$ cat src/rtl/aesl_monitor_pkg.sv
// Shared definitions for the AXI-stream deadlock monitors: FSM states,
// channel direction constants and a lowest-set-bit helper.
package aesl_monitor_pkg;

   typedef enum logic [1:0] {
      ST_IDLE    = 2'd0,
      ST_ARMED   = 2'd1,
      ST_LATCHED = 2'd2
   } mon_state_e;

   localparam bit DIR_IN  = 1'b1;
   localparam bit DIR_OUT = 1'b0;

   // Index of the lowest set bit; 0 when no bit is set.
   function automatic int lowest_set(input logic [31:0] v);
      int   idx;
      logic found;
      idx   = 0;
      found = 1'b0;
      for (int i = 0; i < 32; i++) begin
         if (v[i] && !found) begin
            idx   = i;
            found = 1'b1;
         end
      end
      return idx;
   endfunction

endpackage

$ cat src/rtl/axis_block_sig_gen_if.sv
// Monitor-side bundle: observed TVALID/TREADY, control strobes and block report.
interface axis_block_sig_gen_if #(
   parameter int NUM_CH   = 8,
   parameter int CH_IDX_W = 3
);
   logic                enable;
   logic                clear_latch;
   logic [NUM_CH-1:0]   tvalid;
   logic [NUM_CH-1:0]   tready;
   logic [NUM_CH-1:0]   axis_block_sigs;
   logic                any_block;
   logic                first_block_valid;
   logic [CH_IDX_W-1:0] first_block_ch;

   modport slave (
      input  enable, clear_latch, tvalid, tready,
      output axis_block_sigs, any_block, first_block_valid, first_block_ch
   );

   modport master (
      output enable, clear_latch, tvalid, tready,
      input  axis_block_sigs, any_block, first_block_valid, first_block_ch
   );
endinterface

$ cat src/rtl/axis_block_sig_gen_counter.sv
// One channel: stall decode, saturating run-length counter and registered block flag.
module axis_stall_counter
   import aesl_monitor_pkg::*;
#(
   parameter bit DIR    = DIR_IN,
   parameter int THRESH = 4
)(
   input  logic clock,
   input  logic reset,
   input  logic run,
   input  logic tvalid,
   input  logic tready,
   output logic blk,
   output logic blk_nxt
);
   localparam int                CNT_W   = (THRESH < 1) ? 1 : $clog2(THRESH + 1);
   localparam logic [CNT_W-1:0] CNT_MAX = CNT_W'(THRESH);

   logic             stall;
   logic [CNT_W-1:0] cnt_p1;
   logic [CNT_W-1:0] cnt_nxt;
   logic             blk_p1;

   // Consumer side stalls when starved, producer side when back-pressured.
   assign stall = (DIR == DIR_IN) ? (tready & ~tvalid) : (tvalid & ~tready);

   always_comb begin
      cnt_nxt = '0;
      if (run && stall)
         cnt_nxt = (cnt_p1 == CNT_MAX) ? CNT_MAX : cnt_p1 + CNT_W'(1);
   end

   assign blk_nxt = (cnt_nxt == CNT_MAX);

   // Stage p1: counter and flag registers
   always_ff @(posedge clock) begin
      if (!reset) begin
         cnt_p1 <= '0;
         blk_p1 <= 1'b0;
      end else begin
         cnt_p1 <= cnt_nxt;
         blk_p1 <= blk_nxt;
      end
   end

   assign blk = blk_p1;

endmodule

$ cat src/rtl/axis_block_sig_gen.sv
// Per-channel AXI-stream block flags for the cosim deadlock monitors, with a
// latch recording the first channel to block.
module axis_block_sig_gen
   import aesl_monitor_pkg::*;
#(
   parameter int                NUM_CH       = 8,
   parameter logic [NUM_CH-1:0] DIR_MASK     = NUM_CH'(8'h0F),
   parameter int                STALL_THRESH = 4,
   parameter int                CH_IDX_W     = 3
)(
   input  logic                 clock,
   input  logic                 reset,
   axis_block_sig_gen_if.slave  mon
);
   mon_state_e          state;
   mon_state_e          state_nxt;
   logic                run;
   logic [NUM_CH-1:0]   blk;
   logic [NUM_CH-1:0]   blk_nxt;
   logic [NUM_CH-1:0]   rise;
   logic                any_p1;
   logic [CH_IDX_W-1:0] ch_p1;
   logic [CH_IDX_W-1:0] ch_nxt;
   logic [CH_IDX_W-1:0] rise_lo;

   // Counters only advance once the FSM has left IDLE.
   assign run = mon.enable && (state != ST_IDLE);

   for (genvar i = 0; i < NUM_CH; i++) begin : g_ch
      axis_stall_counter #(
         .DIR    (DIR_MASK[i]),
         .THRESH (STALL_THRESH)
      ) u_cnt (
         .clock   (clock),
         .reset   (reset),
         .run     (run),
         .tvalid  (mon.tvalid[i]),
         .tready  (mon.tready[i]),
         .blk     (blk[i]),
         .blk_nxt (blk_nxt[i])
      );
   end

   assign rise    = blk_nxt & ~blk;
   assign rise_lo = CH_IDX_W'(lowest_set(32'(rise)));

   always_comb begin
      state_nxt = state;
      ch_nxt    = ch_p1;
      if (!mon.enable) begin
         state_nxt = ST_IDLE;
         ch_nxt    = '0;
      end else begin
         case (state)
            ST_IDLE:  state_nxt = ST_ARMED;
            ST_ARMED: begin
               if (|rise) begin
                  state_nxt = ST_LATCHED;
                  ch_nxt    = rise_lo;
               end
            end
            ST_LATCHED: begin
               // A clear colliding with a fresh rise re-arms straight onto the new channel.
               if (mon.clear_latch) begin
                  if (|rise) ch_nxt    = rise_lo;
                  else       state_nxt = ST_ARMED;
               end
            end
            default:  state_nxt = ST_IDLE;
         endcase
      end
   end

   // Stage p1: FSM, latched index and aggregate flag
   always_ff @(posedge clock) begin
      if (!reset) begin
         state  <= ST_IDLE;
         ch_p1  <= '0;
         any_p1 <= 1'b0;
      end else begin
         state  <= state_nxt;
         ch_p1  <= ch_nxt;
         any_p1 <= |blk_nxt;
      end
   end

   assign mon.axis_block_sigs   = blk;
   assign mon.any_block         = any_p1;
   assign mon.first_block_valid = (state == ST_LATCHED);
   assign mon.first_block_ch    = ch_p1;

endmodule

$ cat src/flat_wrapper.sv
// flat-port wrapper written by rule: the top's interface ports become plain ports
module axis_block_sig_gen_flat import aesl_monitor_pkg::*;
#(
   parameter int                NUM_CH       = 8,
   parameter logic [NUM_CH-1:0] DIR_MASK     = NUM_CH'(8'h0F),
   parameter int                STALL_THRESH = 4,
   parameter int                CH_IDX_W     = 3
)
  (clock, reset, mon_enable, mon_clear_latch, mon_tvalid, mon_tready, mon_axis_block_sigs, mon_any_block, mon_first_block_valid, mon_first_block_ch);
  axis_block_sig_gen_if #(.NUM_CH(NUM_CH), .CH_IDX_W(CH_IDX_W)) mon_i ();
  input  logic clock;
  input  logic reset;
  input wire logic [$bits(mon_i.enable)-1:0] mon_enable;
  input wire logic [$bits(mon_i.clear_latch)-1:0] mon_clear_latch;
  input wire logic [$bits(mon_i.tvalid)-1:0] mon_tvalid;
  input wire logic [$bits(mon_i.tready)-1:0] mon_tready;
  output wire logic [$bits(mon_i.axis_block_sigs)-1:0] mon_axis_block_sigs;
  output wire logic [$bits(mon_i.any_block)-1:0] mon_any_block;
  output wire logic [$bits(mon_i.first_block_valid)-1:0] mon_first_block_valid;
  output wire logic [$bits(mon_i.first_block_ch)-1:0] mon_first_block_ch;
  assign mon_i.enable = mon_enable;
  assign mon_i.clear_latch = mon_clear_latch;
  assign mon_i.tvalid = mon_tvalid;
  assign mon_i.tready = mon_tready;
  assign mon_axis_block_sigs = mon_i.axis_block_sigs;
  assign mon_any_block = mon_i.any_block;
  assign mon_first_block_valid = mon_i.first_block_valid;
  assign mon_first_block_ch = mon_i.first_block_ch;
  axis_block_sig_gen #(.NUM_CH(NUM_CH), .DIR_MASK(DIR_MASK), .STALL_THRESH(STALL_THRESH), .CH_IDX_W(CH_IDX_W)) u_core (.clock(clock), .reset(reset), .mon(mon_i));
endmodule
$ cat config.mk
export PLATFORM = asap7
export DESIGN_NAME = axis_block_sig_gen_flat
export DESIGN_NICKNAME = d
export VERILOG_FILES = /design/src/rtl/aesl_monitor_pkg.sv /design/src/rtl/axis_block_sig_gen_if.sv /design/src/rtl/axis_block_sig_gen_counter.sv /design/src/rtl/axis_block_sig_gen.sv /design/src/flat_wrapper.sv
export SDC_FILE = /design/constraint.sdc
export NUM_CORES = 1
export LEC_CHECK = 0
export CAP_MARGIN = 10
export CORE_MARGIN = 2
export CORE_UTILIZATION = 42
export CORNER = TC
export DETAILED_ROUTE_END_ITERATION = 8
export DONT_BUFFER_PORTS = 1
export PLACE_DENSITY = 0.69
export SLEW_MARGIN = 20
export SYNTH_ARGS = -nofsm -noshare
export SYNTH_HDL_FRONTEND = slang
export SYNTH_HIERARCHICAL = 1
export SYNTH_MINIMUM_KEEP_SIZE = 0
export SYNTH_SLANG_ARGS = --single-unit
$ cat constraint.sdc
# times in ps, capacitances in fF
create_clock -name clock -period 400 [get_ports clock]
set_clock_uncertainty 15 [all_clocks]
set_input_delay 60 -clock clock [delete_from_list [all_inputs] [get_ports clock]]
set_output_delay 60 -clock clock [all_outputs]
set_load 0.5 [all_outputs]
# Yosys cells after proc, flatten, opt, wreduce, memory -nomap -nowiden
# Cells that the tools add are included.
# classes
muxes	37
bitwise_logic	18
addsub	8
reduce_logical	31
n_eq_ne	21
# ops
operator	count
3-bit two-way mux	22
3-bit == test (second input constant)	16
3-bit by 1-bit adder with 3-bit output (second input constant)	8
1-bit logical AND	16
8-bit OR reduction	2
2-bit two-way mux	5
1-bit AND	8
8-bit AND	1
1-bit two-way mux	8
1-bit NOT	8
8-bit NOT	1
1-bit logical NOT	7
2-bit one-hot mux with 3 select lines	1
3-bit one-hot mux with 2 select lines	1
2-bit != test (second input constant)	2
2-bit AND reduction	2
2-bit nonzero test	2
3-bit AND reduction	1
2-bit by 1-bit == test with 1-bit output (second input constant)	1
2-bit == test (second input constant)	1
2-bit logical NOT	1
2-bit by 1-bit != test with 1-bit output (second input constant)	1
# word_totals
wordCells	134
reg_bits	38

# Logic depth before layout (Yosys ltp)
# Gate-level depths: netlist of the first run.
# depth
ltp_word	31
ltp_mapped	8
ltp_nobuf	8

# Cells and area by module
# Netlist of the first run, hierarchy kept.
# by_module_without_submodules
module	area_per_inst_um2	cells_per_inst	instances
axis_stall_counter	2.581	20	8
axis_block_sig_gen	6.678	61	1

# Worst setup path after synthesis of the first run
# OpenSTA, ideal clock, no wires.
# synth_timing
path_type	register -> register
from	register u_core.state[1]
to	register u_core.ch_p1[0] (netlist: u_core/mon.first_block_ch[0])
stages_incl_launch_ff	9
t_arrival_ps	315.4
t_required_ps	378.2
setup_slack_ps	62.8
cell_sequence	DFFHQNx1 INVx1 OA21x2 AND3x1 OA21x2 AO22x2 OR4x2 AO21x1 OA211x2
# synth_via
elab_cells_between_ends	64
# synth_rtl
item	line_no	source
start, declared	axis_block_sig_gen.sv:15	mon_state_e state;
start signal, assigned	axis_block_sig_gen.sv:81	state <= state_nxt;
2-bit nonzero test (*)	axis_block_sig_gen.sv:27	assign run = mon.enable && (state != ST_IDLE);
1-bit logical AND (*)	axis_block_sig_gen.sv:27	
named net u_core.run	axis_block_sig_gen.sv:17	logic run;
1-bit logical AND (*)	axis_block_sig_gen_counter.sv:29	if (run && stall)
3-bit two-way mux (*)	axis_block_sig_gen_counter.sv:29	
3-bit == test (*)	axis_block_sig_gen_counter.sv:33	assign blk_nxt = (cnt_nxt == CNT_MAX);
named net u_core.blk_nxt[4]	axis_block_sig_gen.sv:19	logic [NUM_CH-1:0] blk_nxt;
8-bit AND (*)	axis_block_sig_gen.sv:44	assign rise = blk_nxt & ~blk;
[... 6 more ...]	n/a	
1-bit logical AND	aesl_monitor_pkg.sv:21	if (v[i] && !found) begin
1-bit two-way mux	aesl_monitor_pkg.sv:21	
1-bit logical NOT	aesl_monitor_pkg.sv:21	
1-bit logical AND	aesl_monitor_pkg.sv:21	
3-bit two-way mux	aesl_monitor_pkg.sv:21	
3-bit two-way mux (*)	axis_block_sig_gen.sv:57, axis_block_sig_gen.sv:65	
3-bit two-way mux	axis_block_sig_gen.sv:64	if (mon.clear_latch) begin
3-bit one-hot mux with 2 select lines (*)	axis_block_sig_gen.sv:54	case (state)
end signal, assigned	axis_block_sig_gen.sv:82	ch_p1 <= ch_nxt;
end, declared	axis_block_sig_gen.sv:22	logic [CH_IDX_W-1:0] ch_p1;
# The timed path passes the listed nets; every way through them passes the cells marked *. The select of a mux whose other input is x is not followed.
# A chain may end at the register's enable or synchronous reset.

# Final worst setup path of the first run
# Same ends and word-level chain as after synthesis.

==> impl_metrics.toml, run 1 <==
[final_layout]
final_cell_mix = "38 x DFFHQNx1, 34 x INVx1, 34 x OA21x2"
layout.nets = 249
area_delta_synth_final_pct = 8.324
nFillCells = 315
final_common_cell = "DFFHQNx1"
diodes = 0
drive_gt1_share_pct = 45.41

[grt]
grt_max_degree = 17
first_global_vias = 1619
grt_overflow = 0
grt_first_pass_wirelength_um = 741
grt_usage_pct = 3.975

[worst_hold_path]
min_from = "mon_tvalid[4]"
min_path_cells = 2
hold_path_end = "u_core/g_ch[4].u_cnt/blk"
hp-class = "input pin to register"

[drt]
drc = 0
vias = 1722
drt-total-wl_um = 466
post_drt_wl_per_cell_um = 1.624
wl_m3_um = 168
wl_m2_um = 188
first_iter_violations = 36
dr.pass1.iters = 2
routed_via_density = 6.000
final_antenna_net_count = 0
wl_m4_um = 72

[clock_network]
root_buffer = "BUFx2"
cts_sinks = 38
ctsHtreeMaxLevel = 2
ctsLongestPathBuffers = 2
cts_buffers = 5
clock_latency_ps = 52
postCtsSetupBuffers = 0
cts_tree = "built"
clkTransAtPathRegs_ps = 33

[run]
max_cap_violations = 0

[critical_path]
reg2regPathDepth = 8
worstPathRequired_ps = 435
r2r-end = "u_core/mon.first_block_ch[0]"
r2r-start = "u_core/state[1]"
startpoint = "u_core/state[1]"
path_buf_inv = 1
crit_chain = "INVx1 > OA21x2 > AND3x1 > OA21x2 > AO22x2 > OR4x2 > AO21x1 > OA211x2"
crit_path_end_kind = "register"
critPathMaxStageDelay_ps = 74
start_kind = "register"
arrival_ps = 396
critPathKind = "register to register"
cp_common_cell = "OA21x2"
cp_max_fo = 16
cpLargestDelayFamily = "compound AO/OA/AOI/OAI gates"
crit_slowest_cell = "DFFHQNx1"
r2r_setup_slack_ps = 39

[pwr]
p_per_area_mw_per_mm2 = 5732
leakage_nw = 29.24
power_mw = 0.1696
ir_worst_vdd_mv = 1.077

[die]
std_cell_rows = 29
die_w_um = 12.07
start_util_pct = 43.66
core_um2 = 62.58
fp.dieH_um = 12.07
ioPinCount = 33
die_area_um2 = 145.6

[yosys]
syn_nets = 241
synth_warnings = 41
seq_area_frac_synth_pct = 40.55
synthXorXnorAreaFrac_pct = 4.696
synth_cells = 221
synthAdderAreaFrac_pct = 0
netlist_area_um2 = 27.32
synth_area_per_cell_um2 = 0.1236
ys_ff_latch = 38
synth-compound-area-share_pct = 22.41
synth-simple-area-share_pct = 24.12
ys_types = 19
synth_comb_area_leader = "simple AND/OR/NAND/NOR gates"

[place]
hpwlAfterDp_um = 377.9
gp_congestion = 0.5378
portBuffers = 0

[sta]
setup_viol = 0
clock.fmax_ghz = 2.768
rsz0062_at_grt = "false"
fin_tns_setup_ps = 0
worstMarginPinSlew_ps = 59.79
final-hold-violation-count = 0
slew_viol_final = 0
timing.slew.headroom_pct = 81.32
fin_hold_ws_ps = 6.040
fin_crit_sh_pct = 90.32
fin_crit_ps = 361.3

[outcome]
outcome = "complete, no violations"
[report_power, final]
| group | switching [mW] | total [mW] | internal [mW] |
|---|---|---|---|
| Clock | 0.0342 | 0.0519 | 0.0177 |
| Combinational | 0.00293 | 0.00535 | 0.00241 |
| Sequential | 0.000477 | 0.112 | 0.112 |
| Total | 0.0376 | 0.170 | 0.132 |
[registers in the layout, indices dropped and copies added (netlist names)]
| register | count |
|---|---|
| u_core/g_ch.u_cnt/cnt_p1 | 24 |
| u_core/g_ch.u_cnt/blk | 8 |
| u_core/mon.first_block_ch | 3 |
| u_core/state | 2 |
| u_core/mon.any_block | 1 |
[worst reg2reg max path: cells and delay by family (launching register included)]
family	cells	stage delay, ps
DFF	1	74
AOI/OAI and AO/OA	5	158
and+or+nand+nor	2	89
buffers and inverters	1	24
[worst max-delay path by stage]
| stage | endpoint | cells past startpoint |
|---|---|---|
| after floorplan | u_core/mon.first_block_ch[0] | 8 |
| after global placement | u_core/mon.first_block_ch[0] | 8 |
| after detailed placement | u_core/mon.first_block_ch[0] | 8 |
| after CTS | u_core/mon.first_block_ch[0] | 8 |
| after global routing | u_core/mon.first_block_ch[0] | 8 |
| final | u_core/mon.first_block_ch[0] | 8 |
[cell usage after synthesis]
library cell	count	area, um2
OR4x1	2	0.2041
XOR2x2	8	1.283
AND3x1	17	1.487
NOR2x1	18	1.575
AND2x2	18	1.575
AOI21x1	1	0.1166
AOI22x1	1	0.1458
DFFHQNx1	38	11.08
AO21x1	2	0.1750
AO22x2	4	0.5832
OA21x2	34	3.470
OAI21x1	1	0.1166
AND4x2	8	0.9331
OA211x2	10	1.166
INVx2	13	0.7582
INVx1	34	1.487
NAND2x1	8	0.6998
OR4x2	1	0.1166
AO32x1	3	0.3499
[final cells by class]
| class | count | area [um2] | share of cell area (%) |
|---|---|---|---|
| multi-input combinational | 136 | 14.00 | 47.29 |
| sequential | 38 | 11.08 | 37.44 |
| inverter | 47 | 2.245 | 7.586 |
| tap | 58 | 1.691 | 5.714 |
| clock buffer | 7 | 0.5103 | 1.724 |
| timing repair buffer | 1 | 0.07290 | 0.2463 |
[through the flow]
step / util (%) / setup slack, ps / instance area [um2] / cells
2_1_floorplan: - / 62.81 / 27.32 / 221
3_3_place_gp: 46.37 / 48.89 / 29.01 / 279
3_5_place_dp: 46.37 / 46.22 / 29.01 / 279
4_1_cts: 47.30 / 40.90 / 29.60 / 287
5_1_grt: 47.30 / 32.04 / 29.60 / 287
6_report: 47.30 / 38.71 / 29.60 / 287
[kinds of logic (layout without fill, tap and decap cells)]
family / after synthesis / count (layout)
and+or+nand+nor: 72 / 72
AOI/OAI and AO/OA: 56 / 56
buffers and inverters: 47 / 55
DFF: 38 / 38
xor gates and xnor gates: 8 / 8
[what timing repair did]
action	CTS	global route
endpoints found under the hold margin	1	0
hold buffers	1	0
resized for setup	0	0
[layer usage]
| metal | vias up | part of all wire (%) | global-route usage, % |
|---|---|---|---|
| M1 | 746 | - | - |
| M2 | 873 | 40 | 8.319 |
| M3 | 82 | 36 | 5.792 |
| M4 | 21 | 15 | 3.373 |
| M5 | 0 | 7.7 | 2.549 |
| M6 | 0 | 0 | 0 |
| M7 | - | 0 | 0 |
(Power assumes the default switching activity.)
==> inputs of run 2 (changes only) <==
CORE_MARGIN = unset   (was 2)
==> run 2 against run 1 <==
Effect of this change:
- design area rose by 3.7%
- critical path depth stayed put
- non-clock buffer count rose by 7
- largest power group unchanged
- die area is 30% lower
- largest cell class unchanged
- critical path type unchanged
- cell count increased by 2.8%
- worst setup slack got worse by 0.74 ps
==> impl_metrics.toml, run 2 (synthesized netlist as in run 1, its figures left out) <==
[clock_network]
postCtsSetupBuffers = 0
cts_hold_buf = 1
clkTransAtPathRegs_ps = 40
cts_sinks = 38
cts_tree = "built"
ctsLongestPathBuffers = 2
clock_latency_ps = 55
cts_buffers = 5
root_buffer = "BUFx2"
ctsHtreeMaxLevel = 2
cts_resized = 0

[sta]
fin_tns_setup_ps = 0
clock.fmax_ghz = 2.762
final-hold-violation-count = 0
fin_crit_sh_pct = 90.51
timing.slew.headroom_pct = 81.31
slew_viol_final = 0
rsz0062_at_grt = "false"
setup_viol = 0
worst_slack_ps = 37.97
fin_crit_ps = 362.0
worstMarginPinSlew_ps = 59.82

[critical_path]
crit_path_end_kind = "register"
r2r-start = "u_core/state[1]"
worstPathRequired_ps = 440
start_kind = "register"
critPathKind = "register to register"
cp_max_fo = 16
reg2regPathDepth = 8
arrival_ps = 402
startpoint = "u_core/state[1]"

[drt]
final_antenna_net_count = 0
wl_m4_um = 53
routed_via_density = 6.095
wl_m3_um = 196
wl_m2_um = 184
dr.pass1.iters = 2
vias = 1798
first_iter_violations = 18
drt-total-wl_um = 454
highest_layer = "M5"
drc = 0
post_drt_wl_per_cell_um = 1.539

[place]
hpwlAfterDp_um = 347
pre_cts_ws_ps = 45.27
gp_congestion = 0.5130
dp.cells = 279
portBuffers = 0

[grt]
grt_overflow = 0
first_global_vias = 1674
grt_max_degree = 17
grt_usage_pct = 5.569
grt_first_pass_wirelength_um = 706

[pwr]
sw_frac_of_total_pct = 21.48
comb_power_share_pct = 3.2
p_per_area_mw_per_mm2 = 6825
switchingPower_mw = 0.04502
leakage_nw = 30.74
p_int_mw = 0.1645
clockPowerShare_pct = 43.3
seqPwrFrac_pct = 53.5
ir_worst_vdd_mv = 1.607

[die]
ioPinCount = 33
fp.dieH_um = 10.07
start_util_pct = 43.66
core_um2 = 62.58
std_cell_rows = 29
die_area_um2 = 101.3
die_w_um = 10.07

[final_layout]
largest_reg_flops = 24
diodes = 0
area_delta_synth_final_pct = 12.38
layout.nets = 256
drive_gt1_share_pct = 47.26
finalNonFillerCells = 295
regMostFlops = "u_core/g_ch.u_cnt/cnt_p1"
finalCoreUtilization_pct = 49.07
final_cell_mix = "38 x DFFHQNx1, 34 x INVx1, 34 x OA21x2"
final_common_cell = "DFFHQNx1"

[worst_hold_path]
hp-class = "input pin to register"
min_path_cells = 2
min_from = "mon_tready[0]"

[outcome]
outcome = "complete, no violations"

[run]
max_cap_violations = 0
run 2: cell count changes in the layout (fill, tap and decap cells not counted):
cell	change
BUFx2	+5
BUFx10	+1
BUFx24	+1
INVx5	+1
run 2: path summary, 6_finish.rpt:
| check | end | slack [ps] |
|---|---|---|
| max | u_core/mon.first_block_ch[0] | 38 |
| min | u_core/g_ch[0].u_cnt/cnt_p1[2] | 3 |
| max reg2reg | u_core/mon.first_block_ch[0] | 38 |
| min reg2reg | u_core/mon.first_block_ch[2] | 52 |
run 2: area by class of cell:
| cell class | count | area (um2) |
|---|---|---|
| sequential | 38 | 11.08 |
| multi-input combinational | 136 | 14.00 |
| inverter | 47 | 2.245 |
| timing repair buffer | 8 | 0.5832 |
| clock inverter | 1 | 0.1021 |
| clock buffer | 7 | 1.006 |
| tap | 58 | 1.691 |
| fill | 352 | 31.87 |
run 2: per-stage QoR:
step / hold slack [ps] / cell area (um2) / power [mW]
after detailed placement: 50.72 / 29.01 / 0.1226
after CTS: 0.05729 / 30.20 / 0.2094
after floorplan: 48.09 / 27.32 / 0.1221
after global placement: 51.23 / 29.01 / 0.1226
final: 2.873 / 30.71 / 0.2096
after global routing: 0.2703 / 30.71 / 0.2136
run 2: worst max-delay path, stage by stage (launching register included):
cell      delay, ps
DFFHQNx1         76
INVx1            24
OA21x2           46
AND3x1           27
OA21x2           20
AO22x2           30
OR4x2            58
AO21x1           27
OA211x2          34
run 2: power groups by stage:
stage               clock [mW]  combinational, mW  sequential, mW
CTS                     0.0918            0.00542           0.112
floorplan                    0            0.00470           0.117
detailed placement           0            0.00522           0.117
global route            0.0943            0.00702           0.112
global placement             0            0.00520           0.117
finish                  0.0907            0.00665           0.112
run 2: layer usage:
metal  vias to the layer above  track usage [%]
M6                           0                0
M3                          86            9.631
M2                         930            11.41
M7                           -                0
M4                          21            3.731
M1                         761                -
M5                           0            2.874
==> inputs of run 3 (changes only) <==
clock period = 445 ps   (was 400 ps; I/O delays follow)
==> run 3 against run 2 <==
Effect of this change:
- core utilization shrank 1.8 points
- first-iteration DRC count unchanged
- sequential power down 9.8%
- global-route usage shrank 0.056 points
- sequential share of layout area up 1.4 points
- worst hold slack gained 10 ps
- maximum frequency up 0.40%
- design area is 3.6% lower
- critical endpoint unchanged
- largest power group unchanged
==> impl_metrics.toml, run 3 (synthesized netlist as in run 1, its figures left out) <==
[drt]
first_iter_violations = 18
dr.pass1.iters = 4
routed_via_density = 6.031
final_antenna_net_count = 0
post_drt_wl_per_cell_um = 1.498
drt-total-wl_um = 430
drc = 0
vias = 1731

[critical_path]
cp-endpoint = "u_core/mon.first_block_ch[0]"
r2r-start = "u_core/state[1]"
r2r-end = "u_core/mon.first_block_ch[0]"
cp_max_fo = 16
reg2regPathDepth = 8
critPathKind = "register to register"
crit_path_end_kind = "register"
start_kind = "register"
arrival_ps = 395
worstPathRequired_ps = 479
startpoint = "u_core/state[1]"
r2r_setup_slack_ps = 84

[place]
portBuffers = 0
hpwlAfterDp_um = 344.7
gp_congestion = 0.5143
place_area_um2 = 29.01

[sta]
final-hold-violation-count = 0
clock.fmax_ghz = 2.773
setup_viol = 0
timing.slew.headroom_pct = 81.82
fin_crit_ps = 360.6
rsz0062_at_grt = "false"
fin_crit_sh_pct = 81.03
slew_viol_final = 0
worstMarginPinSlew_ps = 58.17
fin_tns_setup_ps = 0

[die]
std_cell_rows = 29
die_area_um2 = 101.3
fp.dieH_um = 10.07
die_w_um = 10.07
start_util_pct = 43.66
core_um2 = 62.58
ioPinCount = 33

[final_layout]
final_cell_mix = "38 x DFFHQNx1, 34 x INVx1, 34 x OA21x2"
finalCoreUtilization_pct = 47.30
layout.nets = 249
design_area_um2 = 29.60
diodes = 0
final_common_cell = "DFFHQNx1"
area_delta_synth_final_pct = 8.324
regMostFlops = "u_core/g_ch.u_cnt/cnt_p1"
drive_gt1_share_pct = 45.41
largest_reg_flops = 24

[clock_network]
cts_buffers = 5
clock_latency_ps = 52
cts_tree = "built"
clkTransAtPathRegs_ps = 33
ctsLongestPathBuffers = 2
root_buffer = "BUFx2"
cts_sinks = 38
postCtsSetupBuffers = 0
ctsHtreeMaxLevel = 2

[grt]
first_global_vias = 1607
grt_overflow = 0
grt_first_pass_wirelength_um = 693
grt_max_degree = 17
grt_usage_pct = 5.513

[pwr]
ir_worst_vdd_mv = 1.183
p_per_area_mw_per_mm2 = 5150
leakage_nw = 29.24

[outcome]
outcome = "complete, no violations"

[worst_hold_path]
hp-class = "input pin to register"

[run]
max_cap_violations = 0
[run 3: per-layer routing]
metal	vias to the layer above	routed length [um]	share of wire, %	GRT usage (%)
M1	746	-	-	-
M2	871	175	41	12.38
M3	88	168	39	8.662
M4	26	57	13	3.528
M5	0	30	7.0	2.959
M6	0	0	0	0
M7	-	0	0	0
[run 3: worst min path at each step]
stage                                             from                        endpoint  slack (ps)  cells past startpoint
after floorplan           u_core/mon.first_block_ch[2]    u_core/mon.first_block_ch[2]          52                      2
after global placement    u_core/mon.first_block_ch[2]    u_core/mon.first_block_ch[2]          55                      2
after detailed placement  u_core/mon.first_block_ch[2]    u_core/mon.first_block_ch[2]          55                      2
after CTS                                mon_tready[2]        u_core/g_ch[2].u_cnt/blk          12                      2
after global routing                     mon_tready[2]        u_core/g_ch[2].u_cnt/blk           9                      2
final                                    mon_tvalid[4]  u_core/g_ch[4].u_cnt/cnt_p1[2]          13                      2
[run 3: worst max-delay path, stage by stage, from the launching register on]
cell      delay [ps]
DFFHQNx1          74
INVx1             24
OA21x2            47
AND3x1            27
OA21x2            20
AO22x2            30
OR4x2             58
AO21x1            27
OA211x2           34
[run 3: what timing repair did]
| action | CTS | global route |
|---|---|---|
| hold buffers | 1 | 0 |
| resized for setup | 0 | 0 |
| hold endpoints to repair | 1 | 0 |
[run 3: cell type report]
type                            instances  area (um2)
Fill cell                             330       32.98
Multi-Input combinational cell        136       14.00
Sequential cell                        38       11.08
Inverter                               47       2.245
Tap cell                               58       1.691
Clock buffer                            7      0.5103
Timing Repair Buffer                    1     0.07290
[run 3: metrics by stage]
stage	total power, mW	hold WS [ps]	cells	setup WS [ps]
3_5_place_dp	0.1102	55.03	279	90.04
2_1_floorplan	0.1097	51.72	221	107.8
4_1_cts	0.1532	11.77	287	83.56
5_1_grt	0.1565	8.536	287	73.09
3_3_place_gp	0.1102	54.78	279	93.96
6_report	0.1524	13.26	287	84.40
[run 3: power breakdown]
part	switching (mW)	leakage, nW	internal (mW)
combinational	0.00265	20.4	0.00216
clock	0.0307	0.477	0.0159
sequential	0.000437	8.32	0.101
total	0.0338	29.2	0.119
